$ cat src/rtl/mlp_layer_sequencer.sv
// Sequences one shared dense engine through the MLP layers for a single frame,
// then runs softmax and holds the result until the consumer takes it.
module mlp_layer_sequencer #(
  parameter int NUM_LAYERS  = 4,
  parameter int LAYER_W     = 2,
  parameter int TIMEOUT_CYC = 255,
  parameter int TMR_W       = 8,
  parameter int CNT_W       = 16
) (
  input  logic               clk,
  input  logic               reset_n,
  input  logic               in_valid,
  output logic               in_ready,
  output logic               in_capture,
  output logic               eng_start,
  output logic [LAYER_W-1:0] eng_layer,
  output logic               eng_src_sel,
  output logic               relu_en,
  input  logic               eng_done,
  output logic               smax_start,
  input  logic               smax_done,
  output logic               out_valid,
  input  logic               out_ready,
  input  logic               clr_err,
  output logic               busy,
  output logic               timeout_err,
  output logic [CNT_W-1:0]   frame_cnt,
  output logic [2:0]         state_dbg
);

  // Handshakes: a transfer happens on a rising edge where valid and ready are
  // both high; valid never depends on ready, and the source holds its data
  // until the transfer.

  typedef enum logic [2:0] {
    S_IDLE  = 3'd0,
    S_START = 3'd1,
    S_WAIT  = 3'd2,
    S_SMAX  = 3'd3,
    S_HOLD  = 3'd4,
    S_ERR   = 3'd5
  } state_t;

  localparam logic [LAYER_W-1:0] LAST_LAYER = LAYER_W'(NUM_LAYERS - 1);
  localparam logic [TMR_W-1:0]   TMO        = TMR_W'(TIMEOUT_CYC);

  state_t             state_q, state_d;
  logic [LAYER_W-1:0] layer_q, layer_d;
  logic [TMR_W-1:0]   timer_q, timer_d, timer_inc;
  logic [CNT_W-1:0]   cnt_q, cnt_d;
  logic               eng_active_d;

  // The timer holds the cycles elapsed since the last start pulse; a timeout
  // fires on the edge that would bring it to TIMEOUT_CYC without a done.
  assign timer_inc = timer_q + TMR_W'(1);

  always_comb begin
    state_d = state_q;
    layer_d = layer_q;
    timer_d = timer_q;
    cnt_d   = cnt_q;
    case (state_q)
      S_IDLE: begin
        if (in_valid) begin
          state_d = S_START;
          layer_d = '0;
          timer_d = '0;
        end
      end
      S_START: begin
        state_d = S_WAIT;
        timer_d = timer_inc;
      end
      S_WAIT: begin
        if (eng_done) begin
          timer_d = '0;
          if (layer_q == LAST_LAYER) begin
            state_d = S_SMAX;
          end else begin
            layer_d = layer_q + LAYER_W'(1);
            state_d = S_START;
          end
        end else if (timer_inc == TMO) begin
          state_d = S_ERR;
        end else begin
          timer_d = timer_inc;
        end
      end
      S_SMAX: begin
        if (smax_done) begin
          state_d = S_HOLD;
        end else if (timer_inc == TMO) begin
          state_d = S_ERR;
        end else begin
          timer_d = timer_inc;
        end
      end
      S_HOLD: begin
        if (out_ready) begin
          cnt_d   = cnt_q + CNT_W'(1);
          state_d = S_IDLE;
        end
      end
      S_ERR: begin
        if (clr_err) begin
          state_d = S_IDLE;
          layer_d = '0;
        end
      end
      default: state_d = S_IDLE;
    endcase
  end

  assign eng_active_d = (state_d == S_START) || (state_d == S_WAIT);

  // Outputs are registered from the next-state values so every output is a
  // clean flop and the layer selects stay fixed for the whole layer.
  always_ff @(posedge clk or negedge reset_n) begin
    if (!reset_n) begin
      state_q     <= S_IDLE;
      layer_q     <= '0;
      timer_q     <= '0;
      cnt_q       <= '0;
      in_ready    <= 1'b1;
      in_capture  <= 1'b0;
      eng_start   <= 1'b0;
      eng_layer   <= '0;
      eng_src_sel <= 1'b0;
      relu_en     <= 1'b0;
      smax_start  <= 1'b0;
      out_valid   <= 1'b0;
      busy        <= 1'b0;
      timeout_err <= 1'b0;
    end else begin
      state_q     <= state_d;
      layer_q     <= layer_d;
      timer_q     <= timer_d;
      cnt_q       <= cnt_d;
      in_ready    <= (state_d == S_IDLE);
      in_capture  <= (state_q == S_IDLE) && (state_d == S_START);
      eng_start   <= (state_d == S_START);
      eng_layer   <= eng_active_d ? layer_d : '0;
      eng_src_sel <= eng_active_d && (layer_d != '0);
      relu_en     <= eng_active_d && (layer_d != LAST_LAYER);
      smax_start  <= (state_q == S_WAIT) && (state_d == S_SMAX);
      out_valid   <= (state_d == S_HOLD);
      busy        <= (state_d != S_IDLE);
      timeout_err <= (state_d == S_ERR);
    end
  end

  assign frame_cnt = cnt_q;
  assign state_dbg = state_q;

endmodule
$ cat config.mk
export PLATFORM = ihp-sg13g2
export DESIGN_NAME = mlp_layer_sequencer
export DESIGN_NICKNAME = d
export VERILOG_FILES = /design/src/rtl/mlp_layer_sequencer.sv
export SDC_FILE = /design/constraint.sdc
export NUM_CORES = 1
export LEC_CHECK = 0
export BUFFER_PORTS_ARGS = -buffer_cell sg13g2_buf_4
export CAP_MARGIN = 10
export CORE_MARGIN = 20
export CORE_UTILIZATION = 59
export CTS_BUF_LIST = sg13g2_buf_16
export CTS_CLUSTER_SIZE = 7
export DETAILED_ROUTE_END_ITERATION = 12
export PLACE_DENSITY = 0.86
export SLEW_MARGIN = 20
export SYNTH_ARGS = -nofsm -noshare
export SYNTH_HDL_FRONTEND = slang
export SYNTH_SLANG_ARGS = --single-unit
$ cat constraint.sdc
create_clock -name clk -period 1.95 [get_ports clk]
set_input_delay 0.39 -clock clk [delete_from_list [all_inputs] [get_ports clk]]
set_output_delay 0.39 -clock clk [all_outputs]
set_load 0.02 [all_outputs]
[Word level (Yosys, flattened, before mapping)]
Index checks and enable logic that the tools add are counted.
Widths: inputs -> output; s select.
Storage, ports and cells
  bits of input ports: 7
  flip-flop bits (word level): 40
  output and inout port bits: 30
Cells by class
  reduce and logical (&&, ||, !) cells: 12
  add/sub/neg operators: 3
  equal/unequal tests: 15
  mux-type cells: 19
Operators by type and width (count)
  $mux 8: 4
  $pmux 8 s4: 1
  $mux 3: 6
  $pmux 3 s6: 1
  $add 16x1->16 const B: 1
  $eq 3x2->1 const B: 4
  $eq 3x3->1 const B: 4
  $mux 2: 6
  $add 8x1->8 const B: 1
  $eq 8x8->1 const B: 1
  $eq 3x1->1 const B: 2
  $logic_not 3->1: 2
  $ne 2x2->1 const B: 3
  $pmux 2 s3: 1
  $logic_and 1x1->1: 4
  $reduce_bool 4->1: 1
  $reduce_and 3->1: 1
  $reduce_bool 3->1: 1
  $add 2x1->2 const B: 1
  $eq 2x2->1 const B: 1
  $reduce_and 2->1: 1
  $reduce_bool 2->1: 1
  $logic_or 1x1->1: 1

[Depth between registers and ports, before layout]
Gate-level depths: netlist (run 1).
  depth after elaboration: 8
  mapped depth: 7

[Worst setup path after synthesis (run 1)]
Ideal clock, no wire load.
  path kind: in2reg
  start: in out_ready
  end: reg cnt_q[8] (netlist: frame_cnt[8])
  arrival time: 1179 ps
  data required time: 1825 ps
  stages: 6
  path slack: 646 ps
  buffers on the path: 1
  cell sequence: nand2b_1 -> nor4_1 -> and2_1 -> buf_2 -> nand4_1 -> xnor2_1
Between the ends
  longest elaborated chain between the ends: 1
RTL lines
  start: declaration: RTL line 23  | input logic out_ready,
  $reduce_and 2->1 (no line)
  end signal: assignment: RTL line 138  | cnt_q <= cnt_d;
  end: declaration: RTL line 50  | logic [CNT_W-1:0] cnt_q, cnt_d;
Every way passes these cells.
A chain may end at the register's enable or synchronous reset.

[Worst setup path after layout (run 1)]
  start: reg state_q[2] (netlist: state_dbg[2])
  end: reg cnt_q[15] (netlist: frame_cnt[15])
Between the ends
  longest elaborated chain between the ends: 2
RTL lines
  start: declaration: RTL line 47  | state_t state_q, state_d;
  start signal: assignment: RTL line 135  | state_q <= state_d;
  $eq 3x3->1: RTL line 62  | case (state_q)
  $reduce_and 2->1 (no line)
Every way passes these cells.

==> results of run 1 <==
==> area by class of cell <==
cell class	instances	area, um^2	share of cell area
Timing Repair Buffer	46	595	0.141
Inverter	9	49.0	0.0116
Sequential cell	40	1960	0.466
Clock buffer	9	408	0.0970
Multi-Input combinational cell	114	1200	0.284
==> worst max-delay path: cells and delay by family (launching register included) <==
| family | cells | cell delay [ns] |
|---|---|---|
| XOR/XNOR | 1 | 0.14 |
| AND/OR/NAND/NOR | 4 | 0.92 |
| flip-flops | 1 | 0.18 |
| buffers and inverters | 1 | 0.16 |
==> Yosys cell counts (all sizes together) <==
master / n / area share
and2: 6 / 0.017
xnor2: 12 / 0.054
a221oi: 3 / 0.013
or3: 1 / 0.0039
nor4: 1 / 0.0034
nand3b: 2 / 0.0078
a22oi: 3 / 0.010
or2: 2 / 0.0056
and4: 5 / 0.023
nand3: 8 / 0.022
o21ai: 3 / 0.0084
nand2b: 7 / 0.020
xor2: 11 / 0.049
inv: 9 / 0.015
a21oi: 5 / 0.014
dfrbpq: 40 / 0.60
nor3: 3 / 0.0084
nor2: 16 / 0.036
a21o: 1 / 0.0039
nand2: 12 / 0.027
buf: 4 / 0.012
nand4: 6 / 0.020
mux2: 1 / 0.0056
nor2b: 6 / 0.017
==> layer usage <==
layer / GRT usage / vias to the layer above / share of wire
Metal2: 0.195 / 633 / 0.58
Metal5: 0 / - / 0
Metal4: 0.00188 / 0 / 0.022
Metal3: 0.0968 / 29 / 0.40
Metal1: - / 704 / -
==> sequential cells by signal, summed over array words and instances, names as in the netlist <==
name         flops
out_valid        1
timer_q          8
eng_layer        2
busy             1
in_ready         1
eng_src_sel      1
frame_cnt       16
state_dbg        3
layer_q          2
timeout_err      1
in_capture       1
eng_start        1
smax_start       1
relu_en          1
==> cell families (layout without fill, tap and decap cells) <==
| group | count (synthesis) | in the layout | share of synthesized area |
|---|---|---|---|
| and+or+nand+nor | 75 | 75 | 0.210 |
| DFF | 40 | 40 | 0.604 |
| xor gates and xnor gates | 23 | 23 | 0.103 |
| AOI/OAI and AO/OA | 15 | 15 | 0.0497 |
| buffers and inverters | 13 | 64 | 0.0274 |
| muxes | 1 | 1 | 0.00559 |
==> final timing paths <==
path | end
worst max-delay path | frame_cnt[15]
worst min register to register | relu_en
min in group asynchronous | timer_q[5]
max in group asynchronous | frame_cnt[4]
worst max register to register | frame_cnt[15]
worst min-delay path | relu_en
==> power by group <==
| group | switching (mW) | internal, mW |
|---|---|---|
| sequential | 0.0953 | 1.38 |
| clock | 0.259 | 0.669 |
| combinational | 0.372 | 0.293 |
| total | 0.726 | 2.34 |
==> metrics by stage <==
stage / util / cells / total power, mW
after CTS: 0.837 / 218 / 3.07
final: 0.837 / 218 / 3.07
after floorplan: - / 167 / 1.85
after global placement: 0.755 / 209 / 2.09
after detailed placement: 0.755 / 209 / 2.13
after global routing: 0.837 / 218 / 3.17
==> metrics.md, run 1 <==
| Metric | Value |
|---|---|
| Status | `complete, no violations` |
| Signal arrival time at the worst endpoint | `about 1.6 ns` |
| Worst Max-Slew Pin Slew | `approximately 0.35 ns` |
| Synth cell types | `27` |
| Post-Syn Instances | `between 150 and 200` |
| First-pass GRT wire length | `around 9600 um` |
| Num CTS Buffers | `9` |
| Peak supply drop | `0.00435 V` |
| Synth Cell Area | `0.00324 mm^2` |
| Crit-path max FO | `8` |
| Period minus WS final | `around 1.5 ns` |
| DR WL/cell | `approximately 29 um` |
| R2R Path Start | `state_dbg[2]` |
| Final worst hold slack | `0.296 ns` |
| Seq/Total Area, Yosys | `0.604` |
| Well-Tap Cells | `0` |
| Pre-Repair DR Iteration Count | `4` |
| Largest net degree at the start of global routing | `9` |
| Final period util | `0.781` |
| Fin Setup TNS | `0 ns` |
| Final WS setup | `between 0.4 and 0.5 ns` |
| Slew Limit Fails | `0` |
| Vias/cell | `between 6 and 7` |
| Max-Cap Viols | `0` |
| Share of layout cells above drive strength 1 | `0.211` |
| Synth Warn # | `1` |
| Max-fanout violation count | `0` |
| Postcts setup bufs | `0` |
| Final Hold Viols | `0` |
| Starting Density | `0.645` |
| CTS resizes | `0` |
| Flop and latch count out of synthesis | `40` |
| I/O pins | `37` |
| CTS root buf | `buf_16` |
| Worst Hold Path Cells | `1` |
| Worst-Skew Late Latency | `between 0.15 and 0.2 ns` |
| CP max stage cell | `nor4_1` |
| Die Wd | `between 100 and 150 um` |
| Die H | `around 110 um` |
| Dpl cell area | `0.00380 mm^2` |
| Worst setup path start | `state_dbg[2]` |
| CTS tree | `built` |
| Row count | `18` |
| FF-to-FF setup slack | `between 0.4 and 0.5 ns` |
| Fillcell total | `158` |
| Worst Path Required | `around 2.0 ns` |
| H-tree levels | `3` |
| Synth Net Count | `roughly 170` |
| Initial antenna violation count | `0` |
| Drt first-iter violations | `61` |
| WS Path Type | `register to register` |
| Synth Area per Inst | `about 19 um^2` |
| Most common cell after layout, fill and taps aside | `dfrbpq_1` |
| Layout Nets | `about 230` |
| Area growth syn-to-layout | `29.7%` |
| CORE AREA | `approximately 0.005 mm^2` |
| WL final | `~6300 um` |
| Total GRT Usage | `0.0703` |
| Leak | `around 95 nW` |
| Slew headroom | `0.861` |
| Place WS | `around 0.45 ns` |
| Origin of the worst min-delay path | `layer_q[1]` |
| Total grt overflow | `0` |
| CP Launch Type | `register` |
| Clk slew on worst S/H paths | `0.02 ns` |
| CP max stage delay | `approximately 0.35 ns` |
| # diodes | `0` |
| I/O Buffers | `36` |
| Worst R2R Path Depth | `6` |
| Worst Clk Skew | `between 0.004 and 0.005 ns` |
| Crit path capture type | `register` |
| Max frequency | `around 660 MHz` |
| CTS Buffer Depth | `2` |
| Metal4 wire length | `between 100 and 150 um` |
| DRC viols | `0` |
| Final setup fails | `0` |
| Die Outline Area | `0.0130 mm^2` |
| Power per Cell Area | `between 700 and 800 mW/mm^2` |
| Critical-path cell list | `buf_1, nand2b_1, nor4_1, and2_1, nand4_1, xnor2_1` |
| Leading cell types in the layout, fill and taps excluded | `dfrbpq_1, buf_4, nor2_1` |
| HPWL after DPL | `approximately 4600 um` |
| Unrepaired setup endpoints after global routing | `false` |
| Vias | `around 1.4k` |
| Worst min path class | `register to register` |
| Hold-fix buffers, CTS | `0` |
| Post-route cell area | `0.00421 mm^2` |
| Post-route ant nets | `0` |
| Wire length on Metal2 | `~3600 um` |
| Num Clock Sinks | `40` |
| Wire length on Metal3 | `2530 um` |
| Vias in the first global route | `around 1.4k` |
| GPL Wtd Cong | `between 0.5 and 0.6` |
(Power assumes the default switching activity.)
==> run 2, diff against run 1 <==
--- a/config.mk
+++ b/config.mk
@@ -8,11 +8,11 @@
 export BUFFER_PORTS_ARGS = -buffer_cell sg13g2_buf_4
 export CAP_MARGIN = 10
 export CORE_MARGIN = 20
-export CORE_UTILIZATION = 59
+export CORE_UTILIZATION = 49
 export CTS_BUF_LIST = sg13g2_buf_16
 export CTS_CLUSTER_SIZE = 7
 export DETAILED_ROUTE_END_ITERATION = 12
-export PLACE_DENSITY = 0.86
+export PLACE_DENSITY = 0.76
 export SLEW_MARGIN = 20
 export SYNTH_ARGS = -nofsm -noshare
 export SYNTH_HDL_FRONTEND = slang
==> constraint.sdc (replaced) <==
create_clock -name clk -period 1.3 [get_ports clk]
set_input_delay 0.26 -clock clk [delete_from_list [all_inputs] [get_ports clk]]
set_output_delay 0.26 -clock clk [all_outputs]
set_load 0.02 [all_outputs]
==> run 2 against run 1 <==
Combinational power increased by 67%. Global-route usage decreased by 0.93 points. Total power increased by 53%. Non-clock buffer count increased by 14. Design area increased by 4.4%. Count of clock-buffer cells in the layout unchanged. Wire length decreased by 6.1%. Final cell count increased by 6.4%. Utilization decreased by 12 points. Maximum frequency increased by 27%. Highest routed layer unchanged. Sequential power increased by 50%.
==> metrics.md, run 2 (synthesized netlist as in run 1, its figures left out) <==
| Metric | Value |
|---|---|
| Status | `complete, no violations (unchanged)` |
| R2R Path End | `relu_en (was frame_cnt[15])` |
| Row count | `20 (was 18)` |
| Total chip power | `4.70 mW (was 3.07 mW)` |
| Most common cell after layout, fill and taps aside | `dfrbpq_1 (unchanged)` |
| Max-fanout violation count | `0 (unchanged)` |
| Max reg flops | `16 (unchanged)` |
| Origin of the worst min-delay path | `frame_cnt[15] (was layer_q[1])` |
| Vias | `1,381 (was 1,366)` |
| Slew Limit Fails | `0 (unchanged)` |
| WL final | `5900 um (was 6290 um)` |
| Initial antenna violation count | `0 (unchanged)` |
| Die H | `121 um (was 114 um)` |
| R2R Path Start | `timer_q[4] (was state_dbg[2])` |
| Slew headroom | `0.910 (was 0.861)` |
| First-pass GRT wire length | `9580 um (was 9620 um)` |
| Crit path capture type | `register (unchanged)` |
| Num CTS Buffers | `9 (unchanged)` |
| CP max stage cell | `and4_2 (was nor4_1)` |
| Unrepaired setup endpoints after global routing | `false (unchanged)` |
| Dpl cell area | `0.00391 mm^2 (was 0.00380 mm^2)` |
| Total GRT Usage | `0.0610 (was 0.0703)` |
| Post-route cell area | `0.00439 mm^2 (was 0.00421 mm^2)` |
| Worst Max-Slew Pin Slew | `0.226 ns (was 0.350 ns)` |
| CORE AREA | `0.00613 mm^2 (was 0.00503 mm^2)` |
| Worst Clk Skew | `0.00188 ns (was 0.00465 ns)` |
| Final period util | `0.919 (was 0.781)` |
| Die Outline Area | `0.0147 mm^2 (was 0.0130 mm^2)` |
| Post-route insts no fill | `232 (was 218)` |
| Final worst hold slack | `0.286 ns (was 0.296 ns)` |
| End-of-flow core utilization | `0.716 (was 0.837)` |
| CTS Buffer Depth | `2 (unchanged)` |
| Placed insts | `220 (was 209)` |
| Peak supply drop | `0.00778 V (was 0.00435 V)` |
| Signal arrival time at the worst endpoint | `1.21 ns (was 1.56 ns)` |
| Layout Nets | `241 (was 227)` |
| Total grt overflow | `0 (unchanged)` |
| Crit-path max FO | `5 (was 8)` |
| Vias in the first global route | `1,397 (was 1,404)` |
| GPL Wtd Cong | `0.466 (was 0.503)` |
| Area growth syn-to-layout | `35.3% (was 29.7%)` |
| Vias/cell | `5.95 (was 6.27)` |
| CTS tree | `built (unchanged)` |
| CP max stage delay | `0.22 ns (was 0.35 ns)` |
| I/O Buffers | `36 (unchanged)` |
| Place WS | `0.00385 ns (was 0.446 ns)` |
| Hold Path End | `frame_cnt[15] (was relu_en)` |
| Well-Tap Cells | `0 (unchanged)` |
| I/O pins | `37 (unchanged)` |
| Max-Cap Viols | `0 (unchanged)` |
| Pre-Repair DR Iteration Count | `4 (unchanged)` |
| Worst Hold Path Cells | `1 (unchanged)` |
| Fillcell total | `262 (was 158)` |
| WS Path Type | `register to register (unchanged)` |
| Worst Path Required | `1.32 ns (was 1.98 ns)` |
| Final Hold Viols | `0 (unchanged)` |
| Worst-Skew Late Latency | `0.16 ns (about the same)` |
| Final WS setup | `0.105 ns (was 0.427 ns)` |
| Max frequency | `837 MHz (was 657 MHz)` |
| # diodes | `0 (unchanged)` |
| Final setup fails | `0 (unchanged)` |
| Die Wd | `121 um (was 114 um)` |
| Fin Setup TNS | `0 ns (unchanged)` |
| Post-route ant nets | `0 (unchanged)` |
| Drt first-iter violations | `103 (was 61)` |
| DR WL/cell | `25.4 um (was 28.8 um)` |
| Worst min path class | `register to register (unchanged)` |
| Worst R2R Path Depth | `6 (unchanged)` |
| HPWL after DPL | `4480 um (was 4570 um)` |
| FF-to-FF setup slack | `0.10 ns (was 0.43 ns)` |
| Critical-path cell list | `and4_2, nand4_1, a221oi_1, nand3b_1, buf_4, a22oi_1 (was buf_1, nand2b_1, nor4_1, and2_1, nand4_1, xnor2_1)` |
| Clk slew on worst S/H paths | `0.02 ns (about the same)` |
| H-tree levels | `3 (unchanged)` |
| Period minus WS final | `1.20 ns (was 1.52 ns)` |
| Leading cell types in the layout, fill and taps excluded | `dfrbpq_1, buf_4, buf_1 (was dfrbpq_1, buf_4, nor2_1)` |
| DRC viols | `0 (unchanged)` |
| Largest net degree at the start of global routing | `9 (unchanged)` |
| CP Launch Type | `register (unchanged)` |
| CTS root buf | `buf_16 (unchanged)` |
| Power per Cell Area | `1070 mW/mm^2 (was 729 mW/mm^2)` |
| Num Clock Sinks | `40 (unchanged)` |
| Starting Density | `0.529 (was 0.645)` |
| Share of layout cells above drive strength 1 | `0.254 (was 0.211)` |
| Leak | `148 nW (was 94.6 nW)` |
-- run 2: cell types whose count changed in the layout (fill, tap and decap cells not counted), moves of 2 or more --
cell / delta
buf_1: +9
buf_8: +2
nor3_2: +2
buf_2: +2
and2_1: -2
nor3_1: -2
and2_2: +2
-- run 2: what timing repair did --
item / CTS / global route
setup buffers: 0 / 3
resized for setup: 0 / 9
hold buffers: 0 / 0
setup endpoints to repair: 0 / 16
-- run 2: worst max-delay path by stage --
stage / startpoint / to / slack, ns
after global placement: out_ready / frame_cnt[8] / 0.05
after floorplan: state_dbg[0] / frame_cnt[8] / 0.04
after CTS: state_dbg[2] / frame_cnt[8] / 0.004
final: timer_q[4] / relu_en / 0.10
after detailed placement: out_ready / frame_cnt[8] / 0.004
after global routing: timer_q[4] / relu_en / 0.005
-- run 2: final cells by class --
type,instances,area (um^2),share of cell area
Timing Repair Buffer,60,740,0.169
Multi-Input combinational cell,114,1230,0.281
Clock buffer,9,408,0.0930
Inverter,9,49.0,0.0112
Sequential cell,40,1960,0.447
-- run 2: worst max-delay path: cells and delay by family (launching register included) --
kind                   cells  cell delay, ns
buffers and inverters      1            0.11
AOI/OAI and AO/OA          2            0.28
and+or+nand+nor            3            0.48
DFF                        1            0.18
-- run 2: routing by layer --
layer | share of wire | wire, um | vias up | global-route usage
Metal5 | 0 | 0 | - | 0
Metal3 | 0.39 | 2270 | 29 | 0.0828
Metal2 | 0.59 | 3460 | 620 | 0.173
Metal1 | - | - | 732 | -
Metal4 | 0.028 | 163 | 0 | 0
-- run 2: report_power, final --
part / internal (mW) / switching [mW]
registers: 2.07 / 0.139
logic: 0.538 / 0.574
clock network: 1.00 / 0.375
==> run 3, diff against run 2 <==
--- a/config.mk
+++ b/config.mk
@@ -12,6 +12,7 @@
 export CTS_BUF_LIST = sg13g2_buf_16
 export CTS_CLUSTER_SIZE = 7
 export DETAILED_ROUTE_END_ITERATION = 12
+export GPL_TIMING_DRIVEN = 0
 export PLACE_DENSITY = 0.76
 export SLEW_MARGIN = 20
 export SYNTH_ARGS = -nofsm -noshare
==> run 3 against run 2 <==
Critical path depth grew 1. Maximum frequency decreased by 4.8%. Final cell count up 3.9%. Sequential cell count unchanged. Via count increased by 5.6%. Sequential share of layout area fell by 0.64 points. Die area is the same. Total power grew 2.0%. Setup slack got worse by 0.061 ns. Largest cell class unchanged.
==> metrics.md, run 3 (synthesized netlist as in run 1, its figures left out) <==
| Metric | Value |
|---|---|
| Status | `complete, no violations (unchanged)` |
| Share of layout cells above drive strength 1 | `0.278 (was 0.254)` |
| Worst min path class | `register to register (unchanged)` |
| R2R Path Start | `timer_q[4] (unchanged)` |
| Total grt overflow | `0 (unchanged)` |
| Fin Setup TNS | `0 ns (unchanged)` |
| Worst Hold Path Cells | `1 (unchanged)` |
| GPL Wtd Cong | `0.465 (was 0.466)` |
| Die H | `121 um (unchanged)` |
| Die Wd | `121 um (unchanged)` |
| Max reg flops | `16 (unchanged)` |
| Hold-fix buffers, CTS | `0 (unchanged)` |
| Origin of the worst min-delay path | `frame_cnt[15] (unchanged)` |
| Power per Cell Area | `1070 mW/mm^2 (about the same)` |
| Worst R2R Path Depth | `7 (was 6)` |
| Num Clock Sinks | `40 (unchanged)` |
| WL final | `6310 um (was 5900 um)` |
| Worst Max-Slew Pin Slew | `0.236 ns (was 0.226 ns)` |
| Layout Nets | `250 (was 241)` |
| CORE AREA | `0.00613 mm^2 (unchanged)` |
| Area growth syn-to-layout | `37.8% (was 35.3%)` |
| FF-to-FF setup slack | `0.04 ns (was 0.10 ns)` |
| Final Hold Viols | `0 (unchanged)` |
| Worst Clk Skew | `0.00236 ns (was 0.00188 ns)` |
| Slew headroom | `0.906 (was 0.910)` |
| Leading cell types in the layout, fill and taps excluded | `buf_4, dfrbpq_1, buf_1 (was dfrbpq_1, buf_4, buf_1)` |
| I/O Buffers | `36 (unchanged)` |
| Num CTS Buffers | `9 (unchanged)` |
| Starting Density | `0.529 (unchanged)` |
| Period minus WS final | `1.26 ns (was 1.20 ns)` |
| Total GRT Usage | `0.0612 (was 0.0610)` |
| Crit path capture type | `register (unchanged)` |
| Signal arrival time at the worst endpoint | `1.29 ns (was 1.21 ns)` |
| Row count | `20 (unchanged)` |
| Clk slew on worst S/H paths | `0.02 ns (about the same)` |
| Place WS | `-0.255 ns (was 0.00385 ns)` |
| WS Path Type | `register to register (unchanged)` |
| Max frequency | `796 MHz (was 837 MHz)` |
| CP Launch Type | `register (unchanged)` |
| HPWL after DPL | `4420 um (was 4480 um)` |
| Most common cell after layout, fill and taps aside | `buf_4 (was dfrbpq_1)` |
| Initial antenna violation count | `0 (unchanged)` |
| Crit-path max FO | `5 (unchanged)` |
| Worst Path Required | `1.33 ns (was 1.32 ns)` |
| CTS tree | `built (unchanged)` |
| Vias in the first global route | `1,453 (was 1,397)` |
| Peak supply drop | `0.0126 V (was 0.00778 V)` |
| Vias | `1,458 (was 1,381)` |
| Max-fanout violation count | `0 (unchanged)` |
| Leak | `144 nW (was 148 nW)` |
| Slew Limit Fails | `0 (unchanged)` |
| # diodes | `0 (unchanged)` |
| Wire length on Metal3 | `2480 um (was 2270 um)` |
| Max-Cap Viols | `0 (unchanged)` |
| Metal4 wire length | `109 um (was 163 um)` |
| DR WL/cell | `26.2 um (was 25.4 um)` |
| Post-route ant nets | `0 (unchanged)` |
| Vias/cell | `6.05 (was 5.95)` |
| Worst-Skew Late Latency | `0.16 ns (about the same)` |
| Final setup fails | `0 (unchanged)` |
| Hold Path End | `frame_cnt[15] (unchanged)` |
| I/O pins | `37 (unchanged)` |
| CTS root buf | `buf_16 (unchanged)` |
| Pre-Repair DR Iteration Count | `4 (unchanged)` |
| Final WS setup | `0.0444 ns (was 0.105 ns)` |
| H-tree levels | `3 (unchanged)` |
| CTS Buffer Depth | `2 (unchanged)` |
| R2R Path End | `eng_src_sel (was relu_en)` |
| DRC viols | `0 (unchanged)` |
| Largest net degree at the start of global routing | `9 (unchanged)` |
| Die Outline Area | `0.0147 mm^2 (unchanged)` |
| Drt first-iter violations | `96 (was 103)` |
| Wire length on Metal2 | `3720 um (was 3460 um)` |
| Final period util | `0.966 (was 0.919)` |
| First-pass GRT wire length | `9660 um (was 9580 um)` |
| Well-Tap Cells | `0 (unchanged)` |
==> run 3: per-layer routing <==
metal   part of all wire  global-route usage
Metal5                 0                   0
Metal4             0.017                   0
Metal3              0.39              0.0805
Metal2              0.59               0.176
==> run 3: where the power goes <==
group	internal, mW	total (mW)	switching, mW
combinational	0.584	1.20	0.621
clock	1.00	1.38	0.378
sequential	2.08	2.20	0.128
total	3.66	4.79	1.13
==> run 3: metrics by stage <==
| step | power [mW] | cell area (um^2) | cells | utilization | hold slack (ns) |
|---|---|---|---|---|---|
| 6_report | 4.79 | 4470 | 241 | 0.729 | 0.293 |
| 3_3_place_gp | 3.14 | 3770 | 203 | 0.614 | 0.274 |
| 3_5_place_dp | 3.21 | 3840 | 213 | 0.626 | 0.276 |
| 5_1_grt | 4.99 | 4470 | 241 | 0.729 | 0.294 |
| 2_1_floorplan | 2.77 | 3240 | 167 | - | 0.263 |
| 4_1_cts | 4.72 | 4360 | 232 | 0.711 | 0.287 |
==> run 3: how the worst max path moves through the flow <==
stage	startpoint	end	slack (ns)	cells after the start
detailed placement	state_dbg[1]	eng_src_sel	-0.26	7
global placement	timer_q[2]	eng_src_sel	-0.14	5
global route	timer_q[4]	eng_src_sel	-0.03	7
floorplan	state_dbg[0]	frame_cnt[8]	0.04	7
finish	timer_q[4]	eng_src_sel	0.04	7
CTS	timer_q[1]	eng_src_sel	0.003	7
==> run 3: critical path, stage by stage, from the launching register on <==
cell	delay, ns
dfrbpq_1	0.20
and4_2	0.21
nand4_1	0.14
a221oi_1	0.17
buf_2	0.13
nand3b_1	0.09
buf_4	0.11
a22oi_1	0.07
==> run 3: cell type report <==
type	count	area [um^2]
repair buffers	67	778
multi-input cells	114	1240
clock buffers	9	408
fillers	259	1660
inverters	9	49.0
flip-flops and latches	40	1970
plain buffers	2	23.6
==> run 3: repair_timing <==
action	in CTS	in global routing
setup buffers	11	11
pin swaps	9	8
gates resized for setup	7	13
endpoints found under the setup margin	24	11
